[src/rtl/mdr_driver_pkg.sv]
// Shared definitions for the MDR command sequencer.
//   N           : default operand/result width
//   mdr_op_e    : operation codes understood by the MDR
//   drv_state_e : sequencer FSM states
package Pkg_Global;

    localparam int N = 8;

    typedef enum logic [1:0] {
        OP_MUL  = 2'd0,
        OP_DIV  = 2'd1,
        OP_SQRT = 2'd2,
        OP_RSVD = 2'd3
    } mdr_op_e;

    typedef enum logic [2:0] {
        S_IDLE   = 3'd0,
        S_LOAD_A = 3'd1,
        S_GAP    = 3'd2,
        S_LOAD_B = 3'd3,
        S_START  = 3'd4,
        S_WAIT   = 3'd5,
        S_RESP   = 3'd6
    } drv_state_e;

endpackage

[src/rtl/mdr_driver.sv]
// mdr_driver: command-side sequencer for the multiply/divide/root unit.
// Takes one command (op, a, b) over cmd_valid/cmd_ready, strobes the
// two operands into the MDR (load A, one idle gap, load B), pulses start,
// waits WAIT_CYC cycles, captures result/remainder and returns them over
// rsp_valid/rsp_ready.
//
// Ports:
//   clk, rst                 clock, synchronous active-high reset
//   cmd_valid/ready/op/a/b   command handshake and operands
//   mdr_load/op/start/data   operand interface driven into the MDR
//   mdr_result/remainder     MDR outputs, sampled at the end of the wait
//   rsp_valid/ready          response handshake
//   rsp_result/remainder     captured MDR outputs
//   rsp_err                  illegal-command flag
//
// Build option: MDR_DRV_ERR_EN -- when defined, op 3 and divide-by-zero
// skip the MDR and answer immediately with rsp_err=1, result/remainder 0.
// When undefined, every command is sequenced and rsp_err is tied to 0.
//
// All outputs come from registers or state decode; none depend
// combinationally on inputs.
module mdr_driver
    import Pkg_Global::*;
#(
    parameter int DW       = N,
    parameter int WAIT_CYC = DW + 2
) (
    input  logic          clk,
    input  logic          rst,
    input  logic          cmd_valid,
    output logic          cmd_ready,
    input  logic [1:0]    cmd_op,
    input  logic [DW-1:0] cmd_a,
    input  logic [DW-1:0] cmd_b,
    output logic          mdr_load,
    output logic [1:0]    mdr_op,
    output logic          mdr_start,
    output logic [DW-1:0] mdr_data,
    input  logic [DW-1:0] mdr_result,
    input  logic [DW-1:0] mdr_remainder,
    output logic          rsp_valid,
    input  logic          rsp_ready,
    output logic [DW-1:0] rsp_result,
    output logic [DW-1:0] rsp_remainder,
    output logic          rsp_err
);

    // Counter only ever holds WAIT_CYC-1 down to 0.
    localparam int CW = (WAIT_CYC > 1) ? $clog2(WAIT_CYC) : 1;

    drv_state_e    state, nxt;
    logic [1:0]    op_q;
    logic [DW-1:0] a_q, b_q;
    logic [CW-1:0] cnt;
    logic          err_cmd;

`ifdef MDR_DRV_ERR_EN
    logic err_q;
    assign err_cmd = (cmd_op == OP_RSVD) || ((cmd_op == OP_DIV) && (cmd_b == '0));
    assign rsp_err = err_q;
`else
    assign err_cmd = 1'b0;
    assign rsp_err = 1'b0;
`endif

    always_ff @(posedge clk) begin
        if (rst) state <= S_IDLE;
        else     state <= nxt;
    end

    always_comb begin
        nxt = state;
        case (state)
            S_IDLE:   if (cmd_valid) nxt = err_cmd ? S_RESP : S_LOAD_A;
            S_LOAD_A: nxt = S_GAP;
            S_GAP:    nxt = S_LOAD_B;
            S_LOAD_B: nxt = S_START;
            S_START:  nxt = S_WAIT;
            S_WAIT:   if (cnt == '0) nxt = S_RESP;
            S_RESP:   if (rsp_ready) nxt = S_IDLE;
            default:  nxt = S_IDLE;
        endcase
    end

    always_ff @(posedge clk) begin
        if (rst) begin
            op_q          <= '0;
            a_q           <= '0;
            b_q           <= '0;
            cnt           <= '0;
            rsp_result    <= '0;
            rsp_remainder <= '0;
`ifdef MDR_DRV_ERR_EN
            err_q         <= 1'b0;
`endif
        end else begin
            case (state)
                S_IDLE: if (cmd_valid) begin
                    op_q <= cmd_op;
                    a_q  <= cmd_a;
                    // Root has a single operand; the second load carries 0.
                    b_q  <= (cmd_op == OP_SQRT) ? '0 : cmd_b;
                    if (err_cmd) begin
                        rsp_result    <= '0;
                        rsp_remainder <= '0;
`ifdef MDR_DRV_ERR_EN
                        err_q         <= 1'b1;
`endif
                    end
                end
                S_START: cnt <= CW'(WAIT_CYC - 1);
                S_WAIT: begin
                    cnt <= cnt - 1'b1;
                    if (cnt == '0) begin
                        rsp_result    <= mdr_result;
                        rsp_remainder <= mdr_remainder;
                    end
                end
`ifdef MDR_DRV_ERR_EN
                S_RESP: if (rsp_ready) err_q <= 1'b0;
`endif
                default: ;
            endcase
        end
    end

    assign cmd_ready = (state == S_IDLE);
    assign rsp_valid = (state == S_RESP);
    assign mdr_load  = (state == S_LOAD_A) || (state == S_LOAD_B);
    assign mdr_start = (state == S_START);
    assign mdr_op    = (state == S_IDLE) ? 2'd0 : op_q;

    always_comb begin
        mdr_data = '0;
        case (state)
            S_LOAD_A, S_GAP: mdr_data = a_q;
            S_LOAD_B:        mdr_data = b_q;
            default:         mdr_data = '0;
        endcase
    end

endmodule
[config.mk]
export PLATFORM = ihp-sg13g2
export DESIGN_NAME = mdr_driver
export DESIGN_NICKNAME = d
export VERILOG_FILES = /design/src/rtl/mdr_driver_pkg.sv /design/src/rtl/mdr_driver.sv
export SDC_FILE = /design/constraint.sdc
export NUM_CORES = 1
export LEC_CHECK = 0
export ABC_AREA = 1
export BUFFER_PORTS_ARGS = -buffer_cell sg13g2_buf_2
export CORE_MARGIN = 25
export CORE_UTILIZATION = 51
export DETAILED_ROUTE_END_ITERATION = 7
export PLACE_DENSITY = 0.9
export REMOVE_ABC_BUFFERS = 1
export SETUP_SLACK_MARGIN = 0.05
export SYNTH_ARGS = -nofsm -noshare
export SYNTH_HDL_FRONTEND = slang
export SYNTH_SLANG_ARGS = --single-unit
[constraint.sdc]
create_clock -name clk -period 1.35 [get_ports clk]
set_input_delay 0.27 -clock clk [delete_from_list [all_inputs] [get_ports clk]]
set_output_delay 0.27 -clock clk [all_outputs]
set_load 0.02 [all_outputs]
## Yosys cells after proc, flatten, opt, wreduce, memory -nomap -nowiden

Index checks and enable logic that the tools add are counted.

| word-level totals | value |
|---|---|
| word-level logic and storage cells | 34 |
| input bits | 38 |
| register bits after elaboration | 41 |
| output and inout bits | 31 |

| cells by class | value |
|---|---|
| equality and inequality tests | 10 |
| add/sub/neg operators | 1 |
| reduce and logical (&&, ||, !) cells | 8 |
| muxes and demuxes | 8 |

Operators with widths:

| kind | count |
|---|---|
| $pmux W3 S7 | 1 |
| $pmux W8 S2 | 1 |
| $eq A3 B3 Y1 const B | 3 |
| $mux W3 | 3 |
| $mux W8 | 1 |
| $pmux W4 S2 | 1 |
| $eq A3 B2 Y1 const B | 2 |
| $logic_not A4 Y1 | 1 |
| $ne A2 B2 Y1 const B | 2 |
| $reduce_and A2 Y1 | 2 |
| $sub A4 B1 Y4 const B | 1 |
| $eq A3 B1 Y1 const B | 1 |
| $logic_not A3 Y1 | 1 |
| $reduce_and A3 Y1 | 1 |
| $eq A2 B2 Y1 const B | 1 |
| $mux W2 | 1 |
| $ne A2 B1 Y1 const B | 1 |
| $reduce_bool A2 Y1 | 1 |
| $reduce_or A2 Y1 | 1 |
| $logic_or A1 B1 Y1 | 1 |

## Longest topological paths before layout

Gate-level depths: netlist of run 1.

| depth | value |
|---|---|
| depth in word-level cells | 3 |
| depth in mapped cells | 9 |
| mapped depth without buffers | 9 |

## Least setup slack after synthesis of run 1

OpenSTA, ideal clock, no wires.

| timing | value |
|---|---|
| path type | register -> output |
| start point | register state[0] |
| end point | output mdr_data[0] |
| slack | 145 ps |
| data arrival time | 935 ps |
| cell stages (with the launch flop) | 7 |
| required time | 1080 ps |
| path buffers | 0 |
| path through | dfrbpq_1 inv_1 nor2_1 inv_1 nor2_1 nand2_1 o21ai_1 |

| between the ends | value |
|---|---|
| word-level cells in the longest chain between the ends | 3 |
| elaborated cells between the ends (all ways) | 5 |
| classes of those cells | eq/ne: 3; mux: 1; reduce/logical: 1 |

RTL lines:

| element | line | source |
|---|---|---|
| start: declaration | mdr_driver.sv:51 | `drv_state_e state, nxt;` |
| start signal: assignment | mdr_driver.sv:68 | `else state <= nxt;` |
| $eq A3 B1 Y1 / $eq A3 B2 Y1 (equally long branches) | mdr_driver.sv:135 | `case (state)` |
| $reduce_or A2 Y1 | mdr_driver.sv:135 |  |
| $pmux W8 S2 (*) | mdr_driver.sv:135 |  |
| end: declaration | mdr_driver.sv:38 | `output logic [DW-1:0] mdr_data,` |

Mark *: on every way between the ends. The rest lies on a longest branch, timed or not.

## Worst setup path after layout of run 1

| timing | value |
|---|---|
| start point | register state[1] |
| end point | output mdr_data[7] |

Same word-level chain as after synthesis.

==> results of run 1 <==
-- worst reg2reg max path: stages (launching register included) --
cell and delay [ns]:
dfrbpq_2 0.21, buf_2 0.09, nor2_2 0.11, inv_2 0.07, nor2_2 0.09, inv_2 0.05, nor2_2 0.07, buf_8 0.09
buf_1 0.14, o21ai_1 0.08, a21oi_1 0.08
-- cell type report --
| class | instances | area (um2) | share of cell area, % |
|---|---|---|---|
| sequential | 41 | 2014 | 41.42 |
| clock inverter | 7 | 38.10 | 0.7836 |
| multi-input combinational | 140 | 1236 | 25.41 |
| inverter | 38 | 232.2 | 4.776 |
| clock buffer | 9 | 130.6 | 2.687 |
| tie | 42 | 304.8 | 6.269 |
| timing repair buffer | 99 | 907.2 | 18.66 |
-- worst max path at each step --
stage                        start          end  cells after the start
after floorplan           state[0]  mdr_data[0]                      6
after global placement    state[0]  mdr_data[2]                      7
after detailed placement  state[0]  mdr_data[1]                      7
after CTS                 state[1]  mdr_data[7]                      7
after global routing      state[0]  mdr_data[7]                      7
final                     state[1]  mdr_data[7]                      7
-- cells by family after synthesis --
kind of cell / after synthesis / synth area share, %
buffers and inverters: 47 / 9.950
DFF: 41 / 55.63
and+or+nand+nor: 63 / 13.92
AOI/OAI and AO/OA: 77 / 20.10
other: 2 / 0.4020
-- per-stage QoR --
stage	power [mW]	setup TNS (ns)
2_1_floorplan	2.159	0
3_3_place_gp	2.351	0
3_5_place_dp	2.373	-0.1269
4_1_cts	2.951	0
5_1_grt	3.113	-0.04878
6_report	2.981	0
-- flip-flops by register name, summed over array words and instances (netlist names) --
| register | count |
|---|---|
| state | 3 |
| rsp_result | 8 |
| op_q | 2 |
| rsp_remainder | 8 |
| b_q | 8 |
| a_q | 8 |
| cnt | 4 |
-- per-layer routing --
layer / up-vias / track usage, % / share of wire (%)
Metal1: 1028 / - / -
Metal2: 790 / 15.54 / 54
Metal3: 31 / 9.714 / 44
Metal4: 0 / 0.1288 / 2.0
Metal5: - / 0 / 0
-- placed cells by master (no fill, tap or decap), drive strengths merged --
cell    count
buf       108
inv        45
tiehi      41
dfrbpq     41
a21oi      39
o21ai      36
nand2      29
nor2       18
nand3       9
nor3        3
nor2b       2
nand2b      1
a22oi       1
a21o        1
nand4       1
tielo       1
-- what timing repair did --
action	CTS	global route
endpoints found under the setup margin	8	21
pin swaps	1	5
gates resized for setup	6	8
setup buffers	7	7
-- power by group through the flow --
stage | registers (mW) | clock network (mW) | logic (mW)
after floorplan | 1.88 | 0 | 0.282
after global placement | 1.87 | 0 | 0.482
after detailed placement | 1.87 | 0 | 0.500
after CTS | 1.85 | 0.549 | 0.552
after global routing | 1.86 | 0.601 | 0.651
final | 1.85 | 0.540 | 0.588
==> qor.yml, run 1 <==
synthTopCellsByArea: "dfrbpq_1 56%, o21ai_1 9.0%, a21oi_1 8.8%"
rsz0062_at_grt: "true"
numCtsBuffers: 9
drt-initial-drc-count: 120
initial_core_util_pct: 54.46
grt.total_usage_pct: 6.176
power_switching_uw: 673.4
startpoint_type: "flip-flop"
ir_drop_mv: 4.649
place_ws_ns: -0.04944
synth_seq_cells: 41
finalMaxSlewViolations: 0
fin_crit_ns: 1.294
n_fill_cell: 322
drive_gt1_share_pct: 27.66
overflow: 0
tap-cell-count: 0
gp_congestion: 0.5329
r2r_cells: 10
n_antenna_cell: 0
power_leakage_nw: 137.6
powerDensity_nw_per_um2: 613.0
hold_viol_final: 0
firstDrtPassIters: 4
nets: 409
cp_top_family: "buffers and inverters"
arrival_ns: 1.02
wl_per_cell_um: 21.26
synth_ff_type: "dfrbpq_1"
routed_wirelength_um: 7994
reg2reg_from: "state[1]"
power.share.clock_pct: 18.1
num_rows: 21
seq_power_share_pct: 62.2
finalInstanceArea_um2: 4863
synth.largest_area_cell: "dfrbpq_1"
yosys_warnings: 1
syn2layout_area_growth_pct: 34.67
core_um2: 6630
max_slew.worst_pin.slew_ns: 0.2425
htreeDepth: 3
grt_pass1_wl_um: 12110
clock_sinks: 41
path_buf_inv: 4
post-route-period-util_pct: 95.82
die_w_um: 134.1
synth_top_area_share_pct: 55.63
cts_tree: "built"
grt_pass1_vias: 1874
port_buffers: 67
postCtsHoldBufs: 0
cp_max_fo: 4
finalWorstSetupSlack_ns: 0.05645
antenna_found_initial: 0
via_per_inst: 4.918
endpoint_kind: "output port"
combPwrFrac_pct: 19.7
dr_wl_metal3_um: 3550
internal_power_mw: 2.307
place_area_um2: 4502
r2r-end: "rsp_result[7]"
status: "completed"
seq_area_frac_synth_pct: 55.63
drv_fanout: 0
path_class: "flip-flop to output port"
syn_avg_cell_area_um2: 15.70
path_cells: "inv_2 -> o21ai_1 -> nor2_1 -> inv_2 -> buf_2 -> o21ai_1 -> buf_2"
syn-cell-area_um2: 3611
cp_slowest_cell: "dfrbpq_2"
fmax_mhz: 773.1
setup_viol: 0
syn_inst: 230
hold_end: "rsp_result[1]"
synth_common_cells: "41 x dfrbpq_1, 36 x o21ai_1, 35 x a21oi_1"
utilization_pct: 73.34
ctsRootBufferMaster: "buf_4"
hp-class: "input pin to flip-flop"
drv_cap: 0
switching_share_pct: 22.59
vias: 1849
yosysMostFrequentCell: "dfrbpq_1"
clockBufferDepth: 2
reg2reg_setup_slack_ns: 0.14
maxSlewHeadroom_pct: 90.33
ys_types: 23
detailed_place_hpwl_um: 6404
instances_no_fill: 376
wl_metal4_um: 159
io-pin-count: 69
hold_start: "mdr_result[1]"
drc: 0
wl_metal2_um: 4284
hold_ws_ns: 0.2085
placed_cells: 346
cts.clk_slew.worst_paths_ns: 0.04
die-area_um2: 17990
whs_path_depth: 3
cpPeakStageDelay_ns: 0.21
die_h_um: 134.1
crit_required_ns: 1.08
skew_ns: 0.003589
final_antenna_net_count: 0
insertion_delay_ns: 0.23
grt_max_degree: 9
(Power assumes the default switching activity.)
==> inputs of run 2 (changes only) <==
Settings changed: GPL_ROUTABILITY_DRIVEN from default to 0, REMOVE_ABC_BUFFERS 1 to default.
==> run 2 against run 1 <==
  * Wire length is 7.7% higher
  * Critical path depth is 4 higher
  * Die area stayed put
  * Utilization is 1.3 points higher
  * Worst setup slack better by 0.014 ns
  * Flip-flop and latch count stayed put
  * Design area is 1.8% higher
  * Worst hold slack worse by 0.0037 ns
  * Clock power hardly changed
  * Combinational power is 4.8% higher
==> qor.yml, run 2 (same netlist as run 1, synthesis figures left out) <==
grt_max_degree: 9
fmax_mhz: 781.4
die-area_um2: 17990
vias: 1975
grt_pass1_vias: 1874
rsz0062_at_grt: "true"
insertion_delay_ns: 0.22
syn2layout_area_growth_pct: 37.09
crit_required_ns: 1.45
htreeDepth: 3
n_fill_cell: 314
startpoint_type: "flip-flop"
via_per_inst: 5.130
cp_max_fo: 8
path_cells: "buf_2 -> buf_1 -> nor2_2 -> inv_2 -> nor2_2 -> inv_2 -> nor2_2 -> buf_8 -> buf_2 -> o21ai_1 -> a21oi_2"
n_antenna_cell: 0
path_common_cell: "nor2_2"
max_slew.worst_pin.slew_ns: 0.2245
antenna_found_initial: 0
arrival_ns: 1.38
cts.clk_slew.worst_paths_ns: 0.04
core_um2: 6630
power.share.clock_pct: 18.0
placed_cells: 346
internal_power_mw: 2.317
post-route-period-util_pct: 94.80
fin_crit_ns: 1.280
endpoint_kind: "flip-flop"
wl_per_cell_um: 22.36
routed_wirelength_um: 8610
ir_drop_mv: 6.890
finalMaxSlewViolations: 0
detailed_place_hpwl_um: 6515
powerDensity_nw_per_um2: 609.0
num_rows: 21
status: "completed"
initial_core_util_pct: 54.46
cpPeakStageDelay_ns: 0.21
power_switching_uw: 696.9
instances_no_fill: 385
skew_ns: 0.003458
whs_path_depth: 3
hold_viol_final: 0
ff_latch_area_um2: 2014
switching_share_pct: 23.12
hp-class: "input pin to flip-flop"
setup_viol: 0
drv_fanout: 0
firstDrtPassIters: 4
power_leakage_nw: 133.9
grt.total_usage_pct: 6.295
tap-cell-count: 0
drc: 0
nets: 418
final_common_cell: "buf_2"
clockBufferDepth: 2
ctsRootBufferMaster: "buf_4"
maxSlewHeadroom_pct: 91.04
combPwrFrac_pct: 20.4
cts_tree: "built"
seq_power_share_pct: 61.6
cp.depth: 11
numCtsBuffers: 9
multi_input_area_um2: 1246
grt_pass1_wl_um: 12370
final_antenna_net_count: 0
drive_gt1_share_pct: 28.83
die_h_um: 134.1
clock_sinks: 41
path_class: "flip-flop to flip-flop"
io-pin-count: 69
path_buf_inv: 6
cp_slowest_cell: "dfrbpq_2"
r2r_cells: 11
drt-initial-drc-count: 132
drv_cap: 0
layout_common_cells: "73 x buf_2, 41 x tiehi, 38 x dfrbpq_1, 37 x inv_1, 36 x o21ai_1"
port_buffers: 67
cp_top_family: "buffers and inverters"
utilization_pct: 74.66
overflow: 0
die_w_um: 134.1
total_power_mw: 3.014
## run 2: cell types whose count changed in the layout (fill, tap and decap cells not counted), sizes merged
cell and change:
buf +9
## run 2: through the flow
step	hold WS, ns	area [um2]	setup WS (ns)	setup TNS [ns]
global route	0.1775	4950	-0.01886	-0.03062
finish	0.2048	4950	0.07023	0
global placement	0.2806	4502	0.1673	0
detailed placement	0.2863	4502	0.02154	0
CTS	0.1948	4781	0.06902	0
floorplan	0.2686	3901	0.1452	0
## run 2: cell type report
class                   count  share of cell area, %
flip-flops and latches     41                  40.69
multi-input cells         140                  25.18
repair buffers            108                  19.79
tie cells                  42                  6.158
inverters                  38                  4.765
clock buffers               9                  2.639
clock inverters             7                 0.7698
## run 2: final timing paths
kind,endpoint,from,slack [ns]
worst min-delay path,rsp_remainder[0],mdr_remainder[0],0.20
worst max-delay path,rsp_result[5],state[1],0.07
worst min register to register,a_q[6],a_q[6],0.30
worst max register to register,rsp_result[5],state[1],0.07
## run 2: metal layers
layer   track usage, %  wire [um]  vias up
Metal1               -          -     1038
Metal2           16.28       4272      838
Metal3           9.575       3715       97
Metal4          0.1031        619        2
Metal5               0          2        -
## run 2: power by group through the flow
stage	clock network (mW)	registers (mW)	logic, mW
4_1_cts	0.553	1.85	0.551
2_1_floorplan	0	1.88	0.308
6_report	0.543	1.86	0.616
3_3_place_gp	0	1.87	0.479
5_1_grt	0.607	1.86	0.678
3_5_place_dp	0	1.87	0.498
## run 2: tightest hold or removal path: stages
cell	delay, ns
buf_2	0.06
inv_1	0.03
a21oi_1	0.04
## run 2: repair_timing
item / 4_1_cts / 5_1_grt
setup endpoints to repair: 8 / 25
gates resized for setup: 11 / 15
hold buffers: 0 / 0
setup buffers: 9 / 14
pin swaps: 2 / 7
==> inputs of run 3 (changes only) <==
Settings changed: CORE_UTILIZATION 51 to 53, CTS_BUF_LIST from default to sg13g2_buf_4, PLACE_DENSITY 0.9 to 0.92.
==> run 3 against run 2 <==
  * Largest cell class unchanged
  * Sequential share of layout area is 0.99 points higher
  * Utilization down 0.50 points
  * Clock power about the same
  * Highest routed layer unchanged
  * Global-route usage grew 0.098 points
  * Non-clock buffer count shrank 16
  * Register-to-register slack gained 0.08 ns
  * First-iteration DRC count fell by 11%
  * Critical path depth is 3 lower
  * Final cell count decreased by 4.2%
  * Wire length down 7.4%
  * Count of clock-buffer cells in the layout unchanged
  * Total power decreased by 0.75%
==> qor.yml, run 3 (same netlist as run 1, synthesis figures left out) <==
grt_max_degree: 9
vias: 1854
powerDensity_nw_per_um2: 619.1
cts.clk_slew.worst_paths_ns: 0.04
final_antenna_net_count: 0
hold_ws_ns: 0.2036
ctsRootBufferMaster: "buf_4"
hp-class: "input pin to flip-flop"
postCtsHoldBufs: 0
cp_slowest_cell: "dfrbpq_2"
arrival_ns: 1.03
crit_required_ns: 1.08
insertion_delay_ns: 0.23
wl_per_cell_um: 21.61
die_w_um: 132.5
grt_pass1_wl_um: 12280
utilization_pct: 74.16
path_class: "flip-flop to output port"
wl_metal4_um: 254
die-area_um2: 17570
cpPeakStageDelay_ns: 0.21
post-route-period-util_pct: 96.12
path_cells: "inv_4 -> nor2_2 -> inv_2 -> nor2_2 -> buf_8 -> nand2_2 -> o21ai_1 -> buf_2"
firstDrtPassIters: 4
finalMaxSlewViolations: 0
clock_sinks: 41
place_area_um2: 4494
finalInstanceArea_um2: 4832
grt_pass1_vias: 1877
drv_fanout: 0
layout_common_cells: "69 x buf_2, 41 x tiehi, 38 x dfrbpq_1, 37 x inv_1, 36 x o21ai_1"
final_common_cell: "buf_2"
hold_viol_final: 0
endpoint_kind: "output port"
rsz0062_at_grt: "true"
die_h_um: 132.5
nets: 402
placed_cells: 345
grt.total_usage_pct: 6.393
maxSlewHeadroom_pct: 91.40
max_slew.worst_pin.slew_ns: 0.2157
n_antenna_cell: 0
startpoint_type: "flip-flop"
drv_cap: 0
drc: 0
syn2layout_area_growth_pct: 33.82
path_common_cell: "nor2_2"
wl_metal2_um: 4260
dr_wl_metal3_um: 3449
numCtsBuffers: 9
skew_ns: 0.006177
core_um2: 6516
ir_drop_mv: 7.896
overflow: 0
cts_tree: "built"
instances_no_fill: 369
via_per_inst: 5.024
cp_max_fo: 8
antenna_found_initial: 0
drive_gt1_share_pct: 29.00
detailed_place_hpwl_um: 6386
num_rows: 21
n_fill_cell: 301
fin_crit_ns: 1.298
fmax_mhz: 770.6
tap-cell-count: 0
port_buffers: 67
setup_viol: 0
routed_wirelength_um: 7975
tns_ns: 0
io-pin-count: 69
power_leakage_nw: 133.8
clockBufferDepth: 2
status: "completed"
htreeDepth: 3
initial_core_util_pct: 55.42
drt-initial-drc-count: 118
[run 3: worst paths after layout]
kind | end | slack (ns) | cells past startpoint | startpoint
setup / recovery | mdr_data[3] | 0.05 | 8 | state[0]
hold / removal | rsp_remainder[2] | 0.20 | 3 | mdr_remainder[2]
setup reg to reg | rsp_remainder[4] | 0.15 | 9 | state[1]
hold reg to reg | a_q[4] | 0.30 | 2 | a_q[4]
[run 3: what timing repair did]
item	CTS	global route
pin swaps	2	3
setup buffers	5	3
resized for setup	18	6
setup endpoints to repair	8	16
[run 3: power breakdown]
group	internal [mW]	total (mW)	switching (mW)
Sequential	1.81	1.86	0.0421
Clock	0.260	0.543	0.283
Combinational	0.241	0.594	0.353
Total	2.31	2.99	0.677
[run 3: final cells by class]
type | instances | area (um2) | area share (%)
Timing Repair Buffer | 92 | 865.5 | 17.91
Clock buffer | 9 | 130.6 | 2.704
Multi-Input combinational cell | 140 | 1246 | 25.80
Sequential cell | 41 | 2014 | 41.68
Tie cell | 42 | 304.8 | 6.309
Inverter | 38 | 232.2 | 4.807
Clock inverter | 7 | 38.10 | 0.7886
[run 3: worst max-delay path: cells and delay by family (launching register included)]
kind | cells | cell delay, ns
simple gates | 3 | 0.20
flops | 1 | 0.21
compound gates | 1 | 0.07
buf+inv | 4 | 0.33
[run 3: per-stage QoR]
step | setup slack, ns | total power, mW
finish | 0.05235 | 2.992
global placement | 0.1531 | 2.348
detailed placement | 0.05745 | 2.368
floorplan | 0.1452 | 2.185
global route | -0.04953 | 3.133
CTS | 0.05493 | 2.981
[run 3: metal layers]
metal / GRT usage (%) / part of all wire (%) / vias to the layer above
Metal1: - / - / 1009
Metal5: 0 / 0.14 / -
Metal4: 0 / 3.2 / 2
Metal2: 16.44 / 53 / 787
Metal3: 9.887 / 43 / 56
